This design was run with a modified .lib file in place of the original IHP SG13G2 PDK's. Gate delays, capacitances and power were changed (see the excerpt below), so these are not the results of the original IHP SG13G2. The PDK's .lef, .gds and wire RC files are unchanged.

$ cat src/rtl/notgate_pkg.sv
// Shared definitions for the NOT-gate responder: FSM encodings and parameter limits.
package notgate_pkg;

  // One-hot responder states.
  typedef enum logic [2:0] {
    RSP_IDLE   = 3'b001,
    RSP_ACTIVE = 3'b010,
    RSP_DONE   = 3'b100
  } rsp_state_e;

  // Default packet length, matching the checker's 65536 sends.
  localparam int unsigned DEF_PKG_LEN = 65536;

  // Response latency bounds that keep the reply inside the checker's sample window.
  localparam int unsigned LATENCY_MIN = 1;
  localparam int unsigned LATENCY_MAX = 2;

endpackage

$ cat src/rtl/rsp_delay_line.sv
// 1-bit shift register of configurable depth; every stage resets to 1.
module rsp_delay_line #(
  parameter int unsigned Depth = 1
) (
  input  logic clk_i,
  input  logic rst_i,
  input  logic d_i,
  output logic q_o
);

  logic [Depth-1:0] stage_q, stage_d;

  // Shift the new sample into stage 0 and move older samples along.
  always_comb begin
    stage_d    = stage_q;
    stage_d[0] = d_i;
    for (int i = 1; i < int'(Depth); i++) begin
      stage_d[i] = stage_q[i-1];
    end
  end

  // Stage registers, reset high so the output idles at ~0.
  always_ff @(posedge clk_i or posedge rst_i) begin
    if (rst_i) begin
      stage_q <= '1;
    end else begin
      stage_q <= stage_d;
    end
  end

  assign q_o = stage_q[Depth-1];

endmodule

$ cat src/rtl/notgate_responder.sv
// Far-end responder for the NOT-gate stimulus/check loop: returns ~RSP_IN after LATENCY
// cycles, counts stimulus transitions per packet and pulses RSP_FINISH on completion.
// Optional feature macro: RSP_INJECT_EN (corrupt every INJ_PERIOD-th response).
module notgate_responder
  import notgate_pkg::*;
#(
  parameter int unsigned PKG_LEN    = DEF_PKG_LEN,
  parameter int unsigned LATENCY    = 1,
  parameter int unsigned INJ_PERIOD = 16
) (
  input  logic        sys_clk,
  input  logic        sys_rst,
  input  logic        RSP_START,
  output logic        RSP_FINISH,
  input  logic        RSP_IN,
  output logic        RSP_OUT,
  output logic [31:0] RSP_EDGES,
  output logic [31:0] RSP_INJECTED
);

  localparam logic [31:0] PkgLenW = 32'(PKG_LEN);

  rsp_state_e  state_q, state_d;
  logic [31:0] edges_q, edges_d;
  logic        in_d_q;
  logic        in_edge;
  logic        corrupt;
  logic        stage0_d;

  // Previous-cycle copy of the stimulus for transition detection.
  always_ff @(posedge sys_clk or posedge sys_rst) begin
    if (sys_rst) begin
      in_d_q <= 1'b0;
    end else begin
      in_d_q <= RSP_IN;
    end
  end

  assign in_edge = RSP_IN ^ in_d_q;

`ifdef RSP_INJECT_EN
  localparam bit          InjOn   = (INJ_PERIOD != 0);
  localparam logic [15:0] InjLast = InjOn ? 16'(INJ_PERIOD - 1) : 16'd0;

  logic [15:0] inj_cnt_q, inj_cnt_d;
  logic [31:0] injected_q, injected_d;

  assign corrupt = InjOn && (state_q == RSP_ACTIVE) && in_edge && (inj_cnt_q == InjLast);

  // Injection counters: cleared on arm, advanced per counted edge, wrapped at each injection.
  always_comb begin
    inj_cnt_d  = inj_cnt_q;
    injected_d = injected_q;
    if ((state_q == RSP_IDLE) && RSP_START) begin
      inj_cnt_d  = 16'd0;
      injected_d = 32'd0;
    end else if ((state_q == RSP_ACTIVE) && in_edge) begin
      if (corrupt) begin
        inj_cnt_d  = 16'd0;
        injected_d = injected_q + 32'd1;
      end else begin
        inj_cnt_d  = inj_cnt_q + 16'd1;
      end
    end
  end

  // Injection counter registers.
  always_ff @(posedge sys_clk or posedge sys_rst) begin
    if (sys_rst) begin
      inj_cnt_q  <= 16'd0;
      injected_q <= 32'd0;
    end else begin
      inj_cnt_q  <= inj_cnt_d;
      injected_q <= injected_d;
    end
  end

  assign RSP_INJECTED = injected_q;
`else
  assign corrupt      = 1'b0;
  assign RSP_INJECTED = 32'd0;
`endif

  // Packet FSM: arm in IDLE, count edges in ACTIVE, one-cycle finish pulse in DONE.
  always_comb begin
    state_d    = state_q;
    edges_d    = edges_q;
    RSP_FINISH = 1'b0;
    unique case (state_q)
      RSP_IDLE: begin
        if (RSP_START) begin
          edges_d = 32'd0;
          state_d = RSP_ACTIVE;
        end
      end
      RSP_ACTIVE: begin
        if (in_edge) begin
          edges_d = edges_q + 32'd1;
          if (edges_d == PkgLenW) begin
            state_d = RSP_DONE;
          end
        end
      end
      RSP_DONE: begin
        RSP_FINISH = 1'b1;
        state_d    = RSP_IDLE;
      end
      default: begin
        state_d = RSP_IDLE;
      end
    endcase
  end

  // FSM state and edge counter registers.
  always_ff @(posedge sys_clk or posedge sys_rst) begin
    if (sys_rst) begin
      state_q <= RSP_IDLE;
      edges_q <= 32'd0;
    end else begin
      state_q <= state_d;
      edges_q <= edges_d;
    end
  end

  assign RSP_EDGES = edges_q;

  // A corrupted edge passes the stimulus through uninverted for that one sample.
  assign stage0_d = corrupt ? RSP_IN : ~RSP_IN;

  rsp_delay_line #(
    .Depth(LATENCY)
  ) u_delay (
    .clk_i(sys_clk),
    .rst_i(sys_rst),
    .d_i  (stage0_d),
    .q_o  (RSP_OUT)
  );

endmodule

$ cat config.mk
export PLATFORM = ihp-sg13g2
export DESIGN_NAME = notgate_responder
export DESIGN_NICKNAME = d
export VERILOG_FILES = /design/src/rtl/notgate_pkg.sv /design/src/rtl/rsp_delay_line.sv /design/src/rtl/notgate_responder.sv
export SDC_FILE = /design/constraint.sdc
export NUM_CORES = 1
export LEC_CHECK = 0
export ABC_AREA = 1
export BUFFER_PORTS_ARGS = -buffer_cell sg13g2_buf_2
export CAP_MARGIN = 20
export CORE_MARGIN = 17
export CORE_UTILIZATION = 29
export CTS_CLUSTER_DIAMETER = 100
export DETAILED_ROUTE_END_ITERATION = 8
export LIB_FILES = /design/modified/sg13g2_stdcell_typ_1p20V_25C.lib
export PLACE_DENSITY_LB_ADDON = 0.1
export SLEW_MARGIN = 5
export SYNTH_ARGS = -nofsm -noshare
export SYNTH_HDL_FRONTEND = slang
export SYNTH_SLANG_ARGS = --single-unit
$ cat constraint.sdc
create_clock -name sys_clk -period 1.68 [get_ports sys_clk]
set_clock_uncertainty 0.2 [all_clocks]
set_input_delay 0.42 -clock sys_clk [delete_from_list [all_inputs] [get_ports sys_clk]]
set_output_delay 0.42 -clock sys_clk [all_outputs]
set_load 0.1 [all_outputs]
$ cat ihp-sg13g2_excerpts/config.mk
# From ihp-sg13g2/config.mk (excerpt)
# The design's config.mk overrides what is set with ?=.
export DONT_USE_CELLS += \
sg13g2_lgcp_1 \
sg13g2_sighold \
sg13g2_slgcp_1 \
sg13g2_dfrbp_2
export MIN_ROUTING_LAYER    ?= Metal2
export MAX_ROUTING_LAYER    ?= Metal5
$ cat ihp-sg13g2_excerpts/tech.lef
# From ihp-sg13g2/lef/sg13g2_tech.lef (excerpt)
LAYER Metal2
  TYPE ROUTING ;
  DIRECTION VERTICAL ;
  PITCH 0.48 ;
  WIDTH 0.20 ;
END Metal2
LAYER Metal3
  TYPE ROUTING ;
  DIRECTION HORIZONTAL ;
  PITCH 0.42 ;
  WIDTH 0.20 ;
END Metal3
LAYER Metal4
  TYPE ROUTING ;
  DIRECTION VERTICAL ;
  PITCH 0.48 ;
  WIDTH 0.20 ;
END Metal4
LAYER Metal5
  TYPE ROUTING ;
  DIRECTION HORIZONTAL ;
  PITCH 0.42 ;
  WIDTH 0.20 ;
END Metal5
# From ihp-sg13g2/lef/sg13g2_stdcell.lef (excerpt)
SITE CoreSite
  CLASS CORE ;
  SIZE 0.48 BY 3.78 ;
END CoreSite
$ cat ihp-sg13g2_excerpts/setRC.tcl
# From ihp-sg13g2/setRC.tcl (excerpt)
# kohm/um and pF/um, for estimates until the routed wires are extracted.
set_layer_rc -layer Metal2 -resistance 2.53519E-03 -capacitance 1.69121E-04
set_layer_rc -layer Metal3 -resistance 1.54329E-03 -capacitance 1.82832E-04
set_layer_rc -layer Metal4 -resistance 6.31424E-04 -capacitance 1.66454E-04
set_layer_rc -layer Metal5 -resistance 6.84051E-04 -capacitance 8.57431E-05
set_wire_rc -signal -resistance 2.07259E-03 -capacitance 1.73072E-04
set_wire_rc -clock -resistance 2.48603E-03 -capacitance 1.44812E-04
$ cat ihp-sg13g2_excerpts/modified/cells.lib
/* modified .lib: these are not the original PDK's values */
/* Excerpt of the modified library that the flow read. Cells: for some kinds of gate, the type with
   the most total area after synthesis (run 1). It also covers part of the worst setup path after
   synthesis (run 1). Delay tables are given for some arcs of that path, cut to the rows and columns
   near its slews and loads. Further tables are examples, with their first few index points only.
   Everything else is left out. */
/* /design/modified/sg13g2_stdcell_typ_1p20V_25C.lib (modified) */
library (sg13g2_stdcell_typ_1p20V_25C) {
  delay_model : table_lookup;
  capacitive_load_unit (1,pf);
  leakage_power_unit : "1pW";
  time_unit : "1ns";
  voltage_unit : "1V";
  nom_voltage : 1.2;
  power_lut_template (POWER_7x7ds1) {
    variable_1 : input_transition_time;
    variable_2 : total_output_net_capacitance;
  }
  lu_table_template (TIMING_DELAY_7x7ds1) {
    variable_1 : input_net_transition;
    variable_2 : total_output_net_capacitance;
  }
  power_lut_template (passive_POWER_7x1ds1) {
    variable_1 : input_transition_time;
  }
  cell (sg13g2_a21oi_1) {
    area : 9.072;
    cell_leakage_power : 42.3565;
    pin (Y) {
      direction : "output";
      function : "!((A1*A2)+B1)";
      timing () {
        related_pin : "A1";
        timing_sense : negative_unate;
        timing_type : combinational;
        cell_rise (TIMING_DELAY_7x7ds1) {
          index_1 ("0.0186, 0.0966, 0.174");
          index_2 ("0.001, 0.0234, 0.039");
          values ( \
            "0.0337753, 0.128666, 0.19349", \
            "0.0523064, 0.152037, 0.217166", \
            "0.0624504, 0.171685, 0.237643" \
          );
        }
      }
    }
    pin (A1) {
      direction : "input";
      capacitance : 0.00322489;
      rise_capacitance : 0.00319493;
      fall_capacitance : 0.00325485;
    }
    pin (A2) {
      direction : "input";
      capacitance : 0.00326295;
      rise_capacitance : 0.00331253;
      fall_capacitance : 0.00321338;
    }
    pin (B1) {
      direction : "input";
      capacitance : 0.00307977;
      rise_capacitance : 0.00315522;
      fall_capacitance : 0.00300434;
    }
  }
  cell (sg13g2_and2_1) {
    area : 9.072;
    cell_leakage_power : 53.6679;
    pin (X) {
      direction : "output";
      function : "(A*B)";
      timing () {
        related_pin : "A";
        timing_sense : positive_unate;
        timing_type : combinational;
        cell_rise (TIMING_DELAY_7x7ds1) {
          index_1 ("0.0186, 0.0966");
          index_2 ("0.001, 0.0234");
          values ( \
            "0.0411044, 0.0837508", \
            "0.0610621, 0.104312" \
          );
        }
      }
    }
    pin (A) {
      direction : "input";
      capacitance : 0.00259341;
      rise_capacitance : 0.00259526;
      fall_capacitance : 0.00259155;
    }
    pin (B) {
      direction : "input";
      capacitance : 0.00258684;
      rise_capacitance : 0.00264129;
      fall_capacitance : 0.00253239;
    }
  }
  cell (sg13g2_buf_1) {
    area : 7.2576;
    cell_leakage_power : 79.4282;
    pin (X) {
      direction : "output";
      function : "A";
      timing () {
        related_pin : "A";
        timing_sense : positive_unate;
        timing_type : combinational;
        cell_rise (TIMING_DELAY_7x7ds1) {
          index_1 ("0.0186, 0.0966");
          index_2 ("0.001, 0.0234");
          values ( \
            "0.0323056, 0.0749548", \
            "0.0539333, 0.0969982" \
          );
        }
      }
      internal_power () {
        related_pin : "A";
        rise_power (POWER_7x7ds1) {
          index_1 ("0.0186, 0.0966, 0.174");
          index_2 ("0.001, 0.0234");
          values ( \
            "0.00554299, 0.00594069", \
            "0.00527976, 0.00560574", \
            "0.00531661, 0.00555574" \
          );
        }
      }
    }
    pin (A) {
      direction : "input";
      capacitance : 0.00251236;
      rise_capacitance : 0.00254493;
      fall_capacitance : 0.0024798;
    }
  }
  cell (sg13g2_dfrbpq_1) {
    area : 48.9888;
    cell_leakage_power : 393.097;
    pin (Q) {
      direction : "output";
      function : "IQ";
      timing () {
        related_pin : "CLK";
        timing_sense : non_unate;
        timing_type : rising_edge;
        cell_rise (TIMING_DELAY_7x7ds1) {
          index_1 ("0.0186, 0.0966");
          index_2 ("0.108, 0.18");
          values ( \
            "0.360464, 0.517814", \
            "0.390471, 0.547921" \
          );
        }
      }
    }
    pin (CLK) {
      direction : "input";
      capacitance : 0.00304665;
      rise_capacitance : 0.00326629;
      fall_capacitance : 0.0027904;
      internal_power () {
        rise_power (passive_POWER_7x1ds1) {
          index_1 ("0.0186, 0.0966");
          values ( \
            "0.0086165, 0.00831519" \
          );
        }
      }
    }
    pin (D) {
      direction : "input";
      capacitance : 0.00156158;
      rise_capacitance : 0.00155048;
      fall_capacitance : 0.00157269;
    }
    pin (RESET_B) {
      direction : "input";
      capacitance : 0.00559533;
      rise_capacitance : 0.00560625;
      fall_capacitance : 0.00558622;
    }
    ff (IQ,IQN) {
      clear : "RESET_B'";
      clocked_on : "CLK";
      next_state : "D";
    }
  }
  cell (sg13g2_inv_1) {
    area : 5.4432;
    cell_leakage_power : 25.8313;
    pin (Y) {
      direction : "output";
      function : "!(A)";
      timing () {
        related_pin : "A";
        timing_sense : negative_unate;
        timing_type : combinational;
        cell_rise (TIMING_DELAY_7x7ds1) {
          index_1 ("0.0186, 0.0966");
          index_2 ("0.001, 0.0234");
          values ( \
            "0.01748, 0.0721624", \
            "0.0338584, 0.108272" \
          );
        }
      }
    }
    pin (A) {
      direction : "input";
      capacitance : 0.00260938;
      rise_capacitance : 0.00265647;
      fall_capacitance : 0.0025623;
    }
  }
  cell (sg13g2_nand2_1) {
    area : 7.2576;
    cell_leakage_power : 36.5605;
    pin (Y) {
      direction : "output";
      function : "!(A*B)";
      timing () {
        related_pin : "B";
        timing_sense : negative_unate;
        timing_type : combinational;
        cell_rise (TIMING_DELAY_7x7ds1) {
          index_1 ("0.0186, 0.0966");
          index_2 ("0.001, 0.0234");
          values ( \
            "0.0206537, 0.0703849", \
            "0.0407445, 0.104109" \
          );
        }
      }
      internal_power () {
        related_pin : "B";
        rise_power (POWER_7x7ds1) {
          index_1 ("0.0186, 0.0966, 0.174");
          index_2 ("0.001, 0.0234, 0.039");
          values ( \
            "0.00105498, 0.00113478, 0.00112143", \
            "0.000972477, 0.00106115, 0.00106396", \
            "0.0010354, 0.0010278, 0.00104787" \
          );
        }
      }
    }
    pin (A) {
      direction : "input";
      capacitance : 0.00334768;
      rise_capacitance : 0.00339606;
      fall_capacitance : 0.0032993;
    }
    pin (B) {
      direction : "input";
      capacitance : 0.00345462;
      rise_capacitance : 0.00359139;
      fall_capacitance : 0.00331783;
    }
  }
  cell (sg13g2_nand2_2) {
    area : 10.8864;
    pin (Y) {
      direction : "output";
      function : "!(A*B)";
      timing () {
        related_pin : "B";
        timing_sense : negative_unate;
        timing_type : combinational;
        cell_fall (TIMING_DELAY_7x7ds1) {
          index_1 ("0.3294, 0.6408");
          index_2 ("0.001, 0.0468, 0.078");
          values ( \
            "0.0682014, 0.197731, 0.259106", \
            "0.0851362, 0.260894, 0.336249" \
          );
        }
      }
    }
    pin (A) {
      direction : "input";
      capacitance : 0.00648628;
      rise_capacitance : 0.0065937;
      fall_capacitance : 0.00637887;
    }
    pin (B) {
      direction : "input";
      capacitance : 0.00662723;
      rise_capacitance : 0.00690468;
      fall_capacitance : 0.00634978;
    }
  }
  cell (sg13g2_nand3_1) {
    area : 9.072;
    pin (Y) {
      direction : "output";
      function : "!(A*B*C)";
      timing () {
        related_pin : "A";
        timing_sense : negative_unate;
        timing_type : combinational;
        cell_fall (TIMING_DELAY_7x7ds1) {
          index_1 ("0.0186, 0.0966, 0.174");
          index_2 ("0.001, 0.0234");
          values ( \
            "0.0342651, 0.14059", \
            "0.0541481, 0.169323", \
            "0.0667939, 0.196817" \
          );
        }
      }
    }
    pin (A) {
      direction : "input";
      capacitance : 0.00334053;
      rise_capacitance : 0.00338226;
      fall_capacitance : 0.00329881;
    }
    pin (B) {
      direction : "input";
      capacitance : 0.00349101;
      rise_capacitance : 0.0036133;
      fall_capacitance : 0.00336872;
    }
    pin (C) {
      direction : "input";
      capacitance : 0.00345584;
      rise_capacitance : 0.00359629;
      fall_capacitance : 0.00331538;
    }
  }
  cell (sg13g2_nor2_1) {
    area : 7.2576;
    cell_leakage_power : 48.9249;
    pin (Y) {
      direction : "output";
      function : "!(A+B)";
    }
    pin (A) {
      direction : "input";
      capacitance : 0.00325353;
      rise_capacitance : 0.00322303;
      fall_capacitance : 0.00328402;
    }
    pin (B) {
      direction : "input";
      capacitance : 0.00312339;
      rise_capacitance : 0.00320226;
      fall_capacitance : 0.00304451;
    }
  }
  cell (sg13g2_nor3_2) {
    area : 16.3296;
    pin (Y) {
      direction : "output";
      function : "!(A+B+C)";
      timing () {
        related_pin : "B";
        timing_sense : negative_unate;
        timing_type : combinational;
        cell_rise (TIMING_DELAY_7x7ds1) {
          index_1 ("0.0186, 0.0966, 0.174");
          index_2 ("0.001, 0.0468");
          values ( \
            "0.0439943, 0.183189", \
            "0.0606856, 0.202972", \
            "0.0705874, 0.220779" \
          );
        }
      }
      timing () {
        related_pin : "C";
        timing_sense : negative_unate;
        timing_type : combinational;
        cell_rise (TIMING_DELAY_7x7ds1) {
          index_1 ("0.0186, 0.0966, 0.174");
          index_2 ("0.001, 0.0468");
          values ( \
            "0.0314826, 0.172398", \
            "0.0472786, 0.192331", \
            "0.0569779, 0.213145" \
          );
        }
      }
    }
    pin (A) {
      direction : "input";
      capacitance : 0.00616287;
      rise_capacitance : 0.00609248;
      fall_capacitance : 0.00623325;
    }
    pin (B) {
      direction : "input";
      capacitance : 0.00615443;
      rise_capacitance : 0.00615266;
      fall_capacitance : 0.00615618;
    }
    pin (C) {
      direction : "input";
      capacitance : 0.00596188;
      rise_capacitance : 0.00614517;
      fall_capacitance : 0.00577858;
    }
  }
  cell (sg13g2_o21ai_1) {
    area : 9.072;
    cell_leakage_power : 77.2504;
    pin (Y) {
      direction : "output";
      function : "!((A1+A2)*B1)";
      timing () {
        related_pin : "A1";
        timing_sense : negative_unate;
        timing_type : combinational;
        cell_rise (TIMING_DELAY_7x7ds1) {
          index_1 ("0.0186, 0.0966, 0.174");
          index_2 ("0.001, 0.0234");
          values ( \
            "0.0581521, 0.194555", \
            "0.082953, 0.222748", \
            "0.0990791, 0.246876" \
          );
        }
      }
    }
    pin (A1) {
      direction : "input";
      capacitance : 0.00289953;
      rise_capacitance : 0.00297919;
      fall_capacitance : 0.00281987;
    }
    pin (A2) {
      direction : "input";
      capacitance : 0.00287292;
      rise_capacitance : 0.00303368;
      fall_capacitance : 0.00271215;
    }
    pin (B1) {
      direction : "input";
      capacitance : 0.00276028;
      rise_capacitance : 0.00283767;
      fall_capacitance : 0.00268289;
    }
  }
  cell (sg13g2_tielo) {
    area : 7.2576;
    cell_leakage_power : 24.8746;
    pin (L_LO) {
      direction : "output";
      function : "0";
    }
  }
  cell (sg13g2_xnor2_1) {
    area : 14.5152;
    cell_leakage_power : 111.017;
    pin (Y) {
      direction : "output";
      function : "!(A^B)";
      timing () {
        related_pin : "A";
        timing_sense : non_unate;
        timing_type : combinational;
        cell_rise (TIMING_DELAY_7x7ds1) {
          index_1 ("0.0186, 0.0966");
          index_2 ("0.001, 0.0234");
          values ( \
            "0.0495005, 0.169638", \
            "0.0745634, 0.198911" \
          );
        }
      }
    }
    pin (A) {
      direction : "input";
      capacitance : 0.00494718;
      rise_capacitance : 0.00497638;
      fall_capacitance : 0.00491797;
    }
    pin (B) {
      direction : "input";
      capacitance : 0.00447771;
      rise_capacitance : 0.00449646;
      fall_capacitance : 0.00445897;
    }
  }
}
(results with the modified .lib)
=== Use of the excerpt's cells after synthesis (run 1) ===
{| class="wikitable"
|+ Instances and area
! library cell !! number !! area (um2)
|-
| dfrbpq_1 || 37 || 1812.6
|-
| nand2_1 || 46 || 333.8
|-
| buf_1 || 35 || 254.0
|-
| nor2_1 || 32 || 232.2
|-
| inv_1 || 39 || 212.3
|-
| a21oi_1 || 23 || 208.7
|-
| nor3_2 || 8 || 130.6
|-
| o21ai_1 || 14 || 127.0
|-
| nand3_1 || 8 || 72.6
|-
| and2_1 || 3 || 27.2
|-
| xnor2_1 || 1 || 14.5
|-
| nand2_2 || 1 || 10.9
|-
| tielo || 1 || 7.3
|-
| other types (11) || 35 || 348.4
|-
| all cells || 283 || 3792.1
|}

=== Cell delays on the worst setup path before layout (run 1) ===
No wires, ideal clock.

* Path kind: register -> register
* Clock arrival at the launching flip-flop: 0.0000 ns

{| class="wikitable"
|+ Arcs
! library cell !! pins !! edges !! slew at the input (ns) !! fanout !! load capacitance (pF) !! arc delay (ns) !! arrival at the output (ns)
|-
| dfrbpq_1 || CLK -> Q || rise -> rise || 0.0000 || 5 || 0.1174 || 0.3739 || 0.3739
|-
| nand2_2 || B -> Y || rise -> fall || 0.3793 || 2 || 0.0090 || 0.0948 || 0.4687
|-
| nor3_2 || C -> Y || fall -> rise || 0.0706 || 5 || 0.0165 || 0.0907 || 0.5594
|-
| nand3_1 || A -> Y || rise -> fall || 0.0976 || 4 || 0.0148 || 0.1255 || 0.6848
|-
| nor3_2 || C -> Y || fall -> rise || 0.1456 || 2 || 0.0068 || 0.0726 || 0.7574
|-
| nand3_1 || A -> Y || rise -> fall || 0.0661 || 4 || 0.0148 || 0.1151 || 0.8725
|-
| nor3_2 || C -> Y || fall -> rise || 0.1427 || 2 || 0.0060 || 0.0695 || 0.9421
|-
| nand3_1 || A -> Y || rise -> fall || 0.0627 || 2 || 0.0091 || 0.0857 || 1.0277
|-
| nor3_2 || C -> Y || fall -> rise || 0.1109 || 4 || 0.0136 || 0.0894 || 1.1172
|-
| nand3_1 || A -> Y || rise -> fall || 0.0893 || 1 || 0.0058 || 0.0767 || 1.1939
|-
| nor3_2 || C -> Y || fall -> rise || 0.0898 || 5 || 0.0165 || 0.0950 || 1.2888
|-
| nand3_1 || A -> Y || rise -> fall || 0.0992 || 3 || 0.0091 || 0.0966 || 1.3854
|-
| nand2b_1 || A_N -> Y || fall -> fall || 0.1093 || 1 || 0.0033 || 0.0844 || 1.4698
|-
| nand2_1 || B -> Y || fall -> rise || 0.0570 || 2 || 0.0098 || 0.0528 || 1.5225
|-
| nand2b_2 || B -> Y || rise -> fall || 0.0463 || 2 || 0.0094 || 0.0428 || 1.5654
|-
| nor3_2 || B -> Y || fall -> rise || 0.0354 || 1 || 0.0032 || 0.0543 || 1.6197
|-
| nor2b_1 || A -> Y || rise -> fall || 0.0398 || 1 || 0.0016 || 0.0198 || 1.6395
|}

* Arrival time: 1.6395 ns
* Required time: 1.3889 ns
* Setup slack: -0.2507 ns

(results with the modified .lib)
==> results of run 1 <==
routing by layer:
| layer | vias to the layer above | wire length [µm] |
|---|---|---|
| Metal5 | - | 0 |
| Metal4 | 0 | 173 |
| Metal3 | 21 | 3750 |
| Metal2 | 817 | 4080 |
| Metal1 | 1030 | - |
cell type report:
cell class	instances	area [µm²]	share of cell area (%)
flip-flops and latches	37	1830	39.8
multi-input cells	170	1560	33.8
tie cells	32	232	5.04
clock buffers	16	187	4.06
inverters	40	225	4.88
repair buffers	68	572	12.4
path summary, 6_finish.rpt:
| path | to | cells after the start | slack (ns) | start |
|---|---|---|---|---|
| max | state_q[1] | 16 | 0.02 | RSP_EDGES[1] |
| min | RSP_EDGES[6] | 1 | 0.03 | RSP_EDGES[6] |
| max reg2reg | state_q[1] | 16 | 0.02 | RSP_EDGES[1] |
| min reg2reg | RSP_EDGES[6] | 1 | 0.03 | RSP_EDGES[6] |
| max in group asynchronous | RSP_EDGES[10] | 3 | 0.71 | sys_rst |
| min in group asynchronous | RSP_EDGES[0] | 2 | 0.37 | sys_rst |
logic make-up after synthesis:
logic type | Yosys count | synth area share, %
other | 1 | 0.191
AND/OR/NAND/NOR | 130 | 29.6
buffers and inverters | 75 | 12.5
flip-flops | 37 | 47.8
XOR/XNOR | 2 | 0.766
AO/OA/AOI/OAI | 38 | 9.19
registers in the layout, summed over array words and instances, names as in the netlist:
signal / cells
in_d_q: 1
RSP_EDGES: 32
u_delay.q_o: 1
state_q: 3
worst max-delay path: stages (launching register included):
cell             delay [ns]
sg13g2_dfrbpq_2        0.15
sg13g2_nand2_2         0.05
sg13g2_nor3_2          0.07
sg13g2_nand3_1         0.10
sg13g2_nor3_2          0.06
sg13g2_nand3_1         0.13
sg13g2_nor3_2          0.07
sg13g2_nand3_1         0.10
sg13g2_nor3_2          0.10
sg13g2_nand3_1         0.10
sg13g2_nor3_2          0.09
sg13g2_nand3_1         0.11
sg13g2_nand2b_1        0.09
sg13g2_nand2_2         0.04
sg13g2_nand2b_2        0.05
sg13g2_nor3_2          0.06
sg13g2_nor2b_1         0.02
power groups by stage:
stage | sequential, mW | clock (mW) | combinational (mW)
floorplan | 1.24 | 0 | 0.450
global placement | 1.08 | 0 | 0.845
detailed placement | 1.08 | 0 | 0.841
CTS | 1.07 | 0.504 | 0.844
global route | 1.08 | 0.550 | 0.932
finish | 1.07 | 0.485 | 0.857
Yosys cell counts:
cell type        count
sg13g2_a21o_1        1
sg13g2_a21oi_1      23
sg13g2_and2_1        3
sg13g2_and3_1        1
sg13g2_and4_1        1
sg13g2_buf_1        35
sg13g2_dfrbpq_1     37
sg13g2_inv_1        39
sg13g2_inv_2         1
sg13g2_nand2_1      46
sg13g2_nand2_2       1
sg13g2_nand2b_1      2
sg13g2_nand2b_2      1
sg13g2_nand3_1       8
sg13g2_nand4_1       4
sg13g2_nor2_1       32
sg13g2_nor2b_1       6
sg13g2_nor3_1       16
sg13g2_nor3_2        8
sg13g2_nor4_1        1
sg13g2_o21ai_1      14
sg13g2_tielo         1
sg13g2_xnor2_1       1
sg13g2_xor2_1        1
metrics by stage:
step	std cells	hold slack [ns]	instance area [µm²]
after global routing	363	0.0388	4610
after CTS	356	0.0311	4490
after detailed placement	339	0.0249	4300
after global placement	339	0.0260	4300
final	363	0.0304	4610
after floorplan	314	0.0654	4040
what timing repair did:
| item | CTS | global route |
|---|---|---|
| pin swaps | 2 | 1 |
| hold endpoints to repair | 0 | 0 |
| resized for setup | 0 | 15 |
| endpoints found under the setup margin | 2 | 4 |
| setup buffers | 1 | 7 |
==> results.toml, run 1 <==
[outcome]
run_status = "finished, final reports clean"

[placement]
buffer_ports.inserted = 37
routability_congestion = 0.474
dp_hpwl_um = 6330
placement.setup.worst_slack_ns = 0.00559

[floorplanning]
tapcell.inserted = 0
die_h_um = 148
floorplan.die_area_mm2 = 0.0220
core.rowCount = 29
chipWidth_um = 148
initial_core_util_pct = 30.4
pin_count = 70
design.core.area_mm2 = 0.0125

[clock_tree]
clk_pin_slew_worst_paths_ns = 0.03
cts.sink_count = 37
num_cts_buffers = 9
clock_tree_from_tritoncts = "built"
htree_levels = 3
root_buffer = "sg13g2_buf_4"
cts_buffer_depth = 2
cts_hold_buf = 0
clkLatencyLatePin_ns = 0.14

[route]
num_vias = 1868
vias_per_cell = 5.15
ant_nets = 0
remaining_drc_errors = 0
routed_wirelength_um = 8000
firstDrtPassIters = 4
initialDrtViolationCount = 107
wl_per_cell_um = 22.0

[logic_synthesis]
synthCells = 283
synth.top_cell.area_share_pct = 47.8
netlist_area_mm2 = 0.00379
ys_seq_elements = 37
seq_area_frac_synth_pct = 47.8
post-synth-top-area-cell = "sg13g2_dfrbpq_1"
yosys_warnings = 1
number_of_distinct_library_cell_variants_in_the_gate_level_netlist_after_synthesis = 24
avgSynthCellArea_um2 = 13.4
synth_top_cells_by_area = "sg13g2_dfrbpq_1 48%, sg13g2_nand2_1 8.8%, sg13g2_buf_1 6.7%"

[timing]
fanout_violations = 0
slew_headroom_pct = 92.4
min_period_over_period_pct = 99.1
period_minus_slack_ns = 1.66
grt_setup_unrepaired = "yes"
final-max-slew-violation-count = 0
finalHoldViolations = 0
setup_ws_ns = 0.0157
worst-slew-pin-transition_ns = 0.190
max_freq_ghz = 0.601
setup-tns-final_ns = 0
setup_violations = 0

[power]
reg_power_share_pct = 44.4
switching_share_pct = 40.2
internal_power_mw = 1.44
power_frac_clock_pct = 20.1
comb_power_share_pct = 35.5
cellPowerDensity_mw_per_mm2 = 524
total_power_mw = 2.42
netSwitchingPower_mw = 0.971
peakVddDrop_mv = 6.20
leakage_nw = 226

[cells_and_area]
utilization_pct = 36.9
n_antenna_cell = 0
layout_overhead_on_the_synthesized_area_pct = 21.5
layout.cells.most_common_list = "42 x sg13g2_buf_2, 39 x sg13g2_nand2_1, 38 x sg13g2_inv_1, 32 x sg13g2_tielo, 32 x sg13g2_buf_1"
final_common_cell = "sg13g2_buf_2"
fraction_of_layout_instances_using_a_drive_strength_above_1_pct = 24.2
fillCellCount = 860
numnets_final = 362

[worst_setup_path]
timing.critical_path.to_type = "register"
path_max_fanout = 3
worstPathRequired_ns = 1.54
worstSetupPathType = "reg2reg"
critPathArrivalTime_ns = 1.52
worstSetupStartpointType = "register"

[grt]
grt_overflow = 0
first_pass_grt_wire_length_um = 12400
grt_util_all_layers_pct = 5.12
via_count_of_the_first_global_routing_pass = 1990
global_route.usage.metal2_pct = 11.7
groute.layer.metal4.usage_pct = 0.251
top_usage_layer = "Metal2"
largest_net_degree_at_the_start_of_global_routing = 9
groute.layer.metal3.usage_pct = 8.84
grt_antenna_before_repair = 0

[worst_hold_path]
min_path_type = "reg2reg"

[run]
maxCapViolCount = 0
(Power assumes the default switching activity.)
==> run 2: changes to the inputs <==
--- a/config.mk
+++ b/config.mk
@@ -10,6 +10,7 @@
 export CAP_MARGIN = 20
 export CORE_MARGIN = 17
 export CORE_UTILIZATION = 29
+export CTS_BUF_LIST = sg13g2_buf_8 sg13g2_buf_16
 export CTS_CLUSTER_DIAMETER = 100
 export DETAILED_ROUTE_END_ITERATION = 8
 export LIB_FILES = /design/modified/sg13g2_stdcell_typ_1p20V_25C.lib
==> constraint.sdc (replaced) <==
create_clock -name sys_clk -period 1.68 [get_ports sys_clk]
set_clock_uncertainty 0.2 [all_clocks]
set_input_delay 0.252 -clock sys_clk [delete_from_list [all_inputs] [get_ports sys_clk]]
set_output_delay 0.252 -clock sys_clk [all_outputs]
set_load 0.1 [all_outputs]
(results with the modified .lib)
==> results.toml, run 2 (synthesis results as in run 1) <==
[worst_setup_path]
timing.critical_path.to_type = "register"
critPathArrivalTime_ns = 1.48
worstSetupPathType = "reg2reg"
path_common_cell = "sg13g2_nor3_2"
path_max_fanout = 4
worstPathRequired_ns = 1.50
crit_slowest_cell = "sg13g2_dfrbpq_2"
worst_path_largest_cell_delay_ns = 0.16
worstSetupStartpointType = "register"
critical_path.cell_chain = "inv_4 -> nor3_2 -> nand3_1 -> nor3_2 -> nand3_1 -> nor3_2 -> nand3_1 -> nor3_2 -> nand3_1 -> nor3_2 -> nand3_1 -> buf_2 -> nand2b_1 -> nand2_2 -> nand2b_2 -> nor3_2 -> nor2b_1"

[cells_and_area]
layout_overhead_on_the_synthesized_area_pct = 24.6
fillCellCount = 852
final_common_cell = "sg13g2_inv_1"
layout.cells.most_common_list = "45 x sg13g2_inv_1, 40 x sg13g2_buf_2, 39 x sg13g2_nand2_1, 32 x sg13g2_tielo, 32 x sg13g2_buf_1"
numnets_final = 367
fin_area_mm2 = 0.00472
fraction_of_layout_instances_using_a_drive_strength_above_1_pct = 23.6
largest_reg_flops = 32
n_antenna_cell = 0
final_cells = 368

[timing]
grt_setup_unrepaired = "yes"
setup_violations = 0
finalHoldViolations = 0
min_period_over_period_pct = 98.8
final-max-slew-violation-count = 0
period_minus_slack_ns = 1.66
max_freq_ghz = 0.602
fanout_violations = 0
setup_ws_ns = 0.0199
slew_headroom_pct = 93.1
worst-slew-pin-transition_ns = 0.173

[clock_tree]
clk_pin_slew_worst_paths_ns = 0.02
clkLatencyLatePin_ns = 0.11
num_cts_buffers = 9
htree_levels = 3
clock_tree_from_tritoncts = "built"
root_buffer = "sg13g2_buf_8"
cts_buffer_depth = 2
cts.sink_count = 37

[route]
remaining_drc_errors = 0
initialDrtViolationCount = 112
wirelength_metal2_um = 4300
routed_wirelength_um = 8120
wl_per_cell_um = 22.1
firstDrtPassIters = 4
total_metal4_wirelength_after_detailed_routing_um = 87
vias_per_cell = 5.12
ant_nets = 0
wl_metal3_um = 3730
num_vias = 1884

[placement]
placement.setup.worst_slack_ns = 0.0161
dp_hpwl_um = 6250
cell_total_after_placement = 338
buffer_ports.inserted = 37
place_area_mm2 = 0.00428
routability_congestion = 0.474

[floorplanning]
floorplan.die_area_mm2 = 0.0220
initial_core_util_pct = 30.4
core.rowCount = 29
pin_count = 70
die_h_um = 148
tapcell.inserted = 0
design.core.area_mm2 = 0.0125
chipWidth_um = 148

[power]
cellPowerDensity_mw_per_mm2 = 551
leakage_nw = 226
peakVddDrop_mv = 10.9
total_power_mw = 2.60

[outcome]
run_status = "finished, final reports clean"

[grt]
grt_util_all_layers_pct = 5.11
via_count_of_the_first_global_routing_pass = 1965
first_pass_grt_wire_length_um = 12300
grt_overflow = 0
largest_net_degree_at_the_start_of_global_routing = 9
grt_antenna_before_repair = 0

[worst_hold_path]
min_path_type = "reg2reg"

[run]
maxCapViolCount = 0
-- run 2: changes by cell type in the layout (fill, tap and decap cells not counted), moves of 2 or more --
| cell | previous run | this run |
|---|---|---|
| sg13g2_buf_8 | 0 | 9 |
| sg13g2_buf_2 | 42 | 40 |
| sg13g2_inv_1 | 38 | 45 |
| sg13g2_buf_4 | 10 | 0 |
-- run 2: power breakdown --
group | switching, mW | total (mW) | internal (mW)
Clock | 0.271 | 0.663 | 0.392
Combinational | 0.707 | 0.865 | 0.158
Sequential | 0.0398 | 1.08 | 1.04
-- run 2: final cells by class --
class / instances / area (µm²) / area share [%]
Multi-Input combinational cell: 170 / 1570 / 33.2
Clock buffer: 9 / 212 / 4.49
Clock inverter: 7 / 38.1 / 0.806
Timing Repair Buffer: 73 / 611 / 12.9
Tie cell: 32 / 232 / 4.92
Inverter: 40 / 229 / 4.84
Sequential cell: 37 / 1830 / 38.8
-- run 2: worst paths after layout --
path	cells past startpoint	slack, ns	end	startpoint
max in group asynchronous	4	0.78	RSP_EDGES[28]	sys_rst
setup / recovery	17	0.02	state_q[1]	RSP_EDGES[2]
hold / removal	2	0.03	RSP_EDGES[7]	RSP_EDGES[7]
hold reg to reg	2	0.03	RSP_EDGES[7]	RSP_EDGES[7]
setup reg to reg	17	0.02	state_q[1]	RSP_EDGES[2]
min in group asynchronous	2	0.21	RSP_EDGES[0]	sys_rst
-- run 2: layer usage --
metal	part of all wire, %	vias to the layer above	GRT usage [%]
Metal1	-	1035	-
Metal2	53	830	11.9
Metal3	46	19	8.74
Metal4	1.1	0	0.167
Metal5	0	-	0
-- run 2: worst max-delay path: cells and delay by family (launching register included) --
kind / cells / cell delay [ns]
AND/OR/NAND/NOR: 15 / 1.14
flip-flops: 1 / 0.16
buffers and inverters: 2 / 0.10
-- run 2: repair_timing --
item / in CTS / in global routing
gates resized for setup: 0 / 18
hold buffers: 0 / 1
hold endpoints to repair: 0 / 2
endpoints found under the setup margin: 1 / 7
setup buffers: 2 / 11
pin swaps: 2 / 6
-- run 2: through the flow --
stage	hold slack, ns	util, %	TNS [ns]
final	0.0328	37.9	0
after CTS	0.00704	36.5	0
after global placement	0.0265	34.4	0
after detailed placement	0.0294	34.4	0
after global routing	0.0471	37.9	-0.210
after floorplan	0.0654	-	-0.236
==> run 3: changes to the inputs <==
--- a/config.mk
+++ b/config.mk
@@ -14,7 +14,9 @@
 export CTS_CLUSTER_DIAMETER = 100
 export DETAILED_ROUTE_END_ITERATION = 8
 export LIB_FILES = /design/modified/sg13g2_stdcell_typ_1p20V_25C.lib
+export MAX_ROUTING_LAYER = Metal4
 export PLACE_DENSITY_LB_ADDON = 0.1
+export SETUP_SLACK_MARGIN = 0.4
 export SLEW_MARGIN = 5
 export SYNTH_ARGS = -nofsm -noshare
 export SYNTH_HDL_FRONTEND = slang
(results with the modified .lib)
==> results.toml, run 3 (synthesis results as in run 1) <==
[outcome]
run_status = "finished, final reports clean"

[cells_and_area]
layout.cells.most_common_list = "46 x sg13g2_buf_2, 44 x sg13g2_inv_1, 36 x sg13g2_buf_1, 32 x sg13g2_tielo, 27 x sg13g2_nor2_1"
fin_area_mm2 = 0.00486
multiInputGateArea_mm2 = 0.00165
fillCellCount = 842
numnets_final = 376
n_antenna_cell = 0
fraction_of_layout_instances_using_a_drive_strength_above_1_pct = 30.2
layout_overhead_on_the_synthesized_area_pct = 28.3
final_common_cell = "sg13g2_buf_2"
layout.area.seq_mm2 = 0.00183
largest_reg_flops = 32

[worst_hold_path]
min_path_type = "in2reg"
count_of_cells_along_the_worst_hold_path = 1
worst_hold_path.endpoint = "u_delay.q_o"
worstHoldStart = "RSP_IN"

[floorplanning]
design.core.area_mm2 = 0.0125
initial_core_util_pct = 30.4
die_h_um = 148
pin_count = 70
core.rowCount = 29
floorplan.die_area_mm2 = 0.0220
tapcell.inserted = 0
chipWidth_um = 148

[worst_setup_path]
timing.critical_path.to_type = "register"
critPathArrivalTime_ns = 1.48
worstSetupPathType = "reg2reg"
worst_path_largest_cell_delay_ns = 0.14
path_common_cell = "sg13g2_nor3_2"
worstPathBufferInverterCount = 2
critical_path.cell_chain = "nand2_2 -> nor3_2 -> nand3_1 -> nor3_2 -> nand3_1 -> buf_2 -> nor3_2 -> nand3_1 -> nor3_2 -> buf_1 -> nand2_2 -> nor3_2 -> nand2_2 -> nand2_2 -> nand2_2 -> nor2_2 -> nand2_1 -> nor2_1 -> nor2b_2 -> nor3_2 -> nor2b_1"
worstSetupStartpointType = "register"
reg2reg_to = "state_q[1]"
ff2ff_path_depth = 21
path_delay_family = "simple AND/OR/NAND/NOR gates"
worstPathRequired_ns = 1.50
crit_slowest_cell = "sg13g2_dfrbpq_2"
path_max_fanout = 3
timing.reg2reg.setup_slack_ns = 0.02
rr_startpoint = "RSP_EDGES[1]"

[timing]
final-max-slew-violation-count = 0
setup-tns-final_ns = 0
min_period_over_period_pct = 98.7
worst-slew-pin-transition_ns = 0.180
fanout_violations = 0
grt_setup_unrepaired = "yes"
slew_headroom_pct = 92.8
max_freq_ghz = 0.603
finalHoldViolations = 0
period_minus_slack_ns = 1.66
setup_violations = 0

[clock_tree]
htree_levels = 3
clkLatencyLatePin_ns = 0.11
cts_buffer_depth = 2
cts_hold_buf = 0
clock_tree_from_tritoncts = "built"
root_buffer = "sg13g2_buf_8"
num_cts_buffers = 9
clk_pin_slew_worst_paths_ns = 0.02
cts.sink_count = 37

[power]
peakVddDrop_mv = 5.44
leakage_nw = 223
cellPowerDensity_mw_per_mm2 = 540

[route]
num_vias = 1920
remaining_drc_errors = 0
ant_nets = 0
routed_wirelength_um = 8280
firstDrtPassIters = 5
vias_per_cell = 5.09
initialDrtViolationCount = 112
wl_per_cell_um = 22.0

[placement]
buffer_ports.inserted = 37
dp_hpwl_um = 6330
routability_congestion = 0.584
place_area_mm2 = 0.00429

[grt]
grt_util_all_layers_pct = 7.23
first_pass_grt_wire_length_um = 12600
grt_antenna_before_repair = 0
via_count_of_the_first_global_routing_pass = 2013
grt_overflow = 0
largest_net_degree_at_the_start_of_global_routing = 9

[run]
maxCapViolCount = 0
## run 3: changes by cell type in the layout (fill, tap and decap cells not counted), sizes merged
cell         change
buf             +10
dlygate4sd3      -1
## run 3: worst max-delay path by stage
stage | to | from | slack [ns] | depth (start not counted)
global route | state_q[1] | RSP_EDGES[1] | -0.10 | 21
finish | state_q[1] | RSP_EDGES[1] | 0.02 | 21
floorplan | state_q[1] | RSP_EDGES[1] | -0.11 | 16
detailed placement | state_q[1] | RSP_EDGES[2] | -0.02 | 16
global placement | state_q[1] | RSP_EDGES[1] | 0.007 | 16
CTS | state_q[1] | RSP_EDGES[1] | 0.07 | 21
## run 3: what timing repair did
item / in CTS / in global routing
endpoints found under the setup margin: 17 / 32
setup buffers: 14 / 8
resized for setup: 11 / 32
pin swaps: 3 / 7
hold endpoints to repair: 0 / 0
## run 3: per-stage QoR
step	util, %	hold slack (ns)	instances	total power [mW]	setup slack, ns
2_1_floorplan	-	0.0654	314	1.69	-0.108
4_1_cts	37.6	0.00707	369	2.62	0.0654
5_1_grt	39.0	0.00612	377	2.79	-0.104
3_5_place_dp	34.4	0.0276	339	1.92	-0.0243
3_3_place_gp	34.4	0.0271	339	1.93	0.00656
6_report	39.0	0.0146	377	2.63	0.0215
## run 3: per-layer routing
metal,track usage (%),vias to the layer above,routed length [µm]
Metal5,-,-,0
Metal4,0.147,0,280
Metal3,8.68,40,3730
Metal2,12.4,822,4270
Metal1,-,1058,-
## run 3: area by class of cell
class	count	area share (%)
Clock inverter	7	0.783
Sequential cell	37	37.7
Clock buffer	9	4.36
Timing Repair Buffer	82	14.0
Multi-Input combinational cell	170	33.9
Tie cell	32	4.77
Inverter	40	4.59
## run 3: power by group
part	switching, mW	internal (mW)	total, mW
sequential	0.0369	1.04	1.07
combinational	0.716	0.179	0.895
clock	0.270	0.391	0.661
total	1.02	1.61	2.63
## run 3: worst register-to-register path: cells and delay by family (launching register included)
kind	cells	stage delay, ns
simple gates	19	1.07
buf+inv	2	0.13
flops	1	0.14
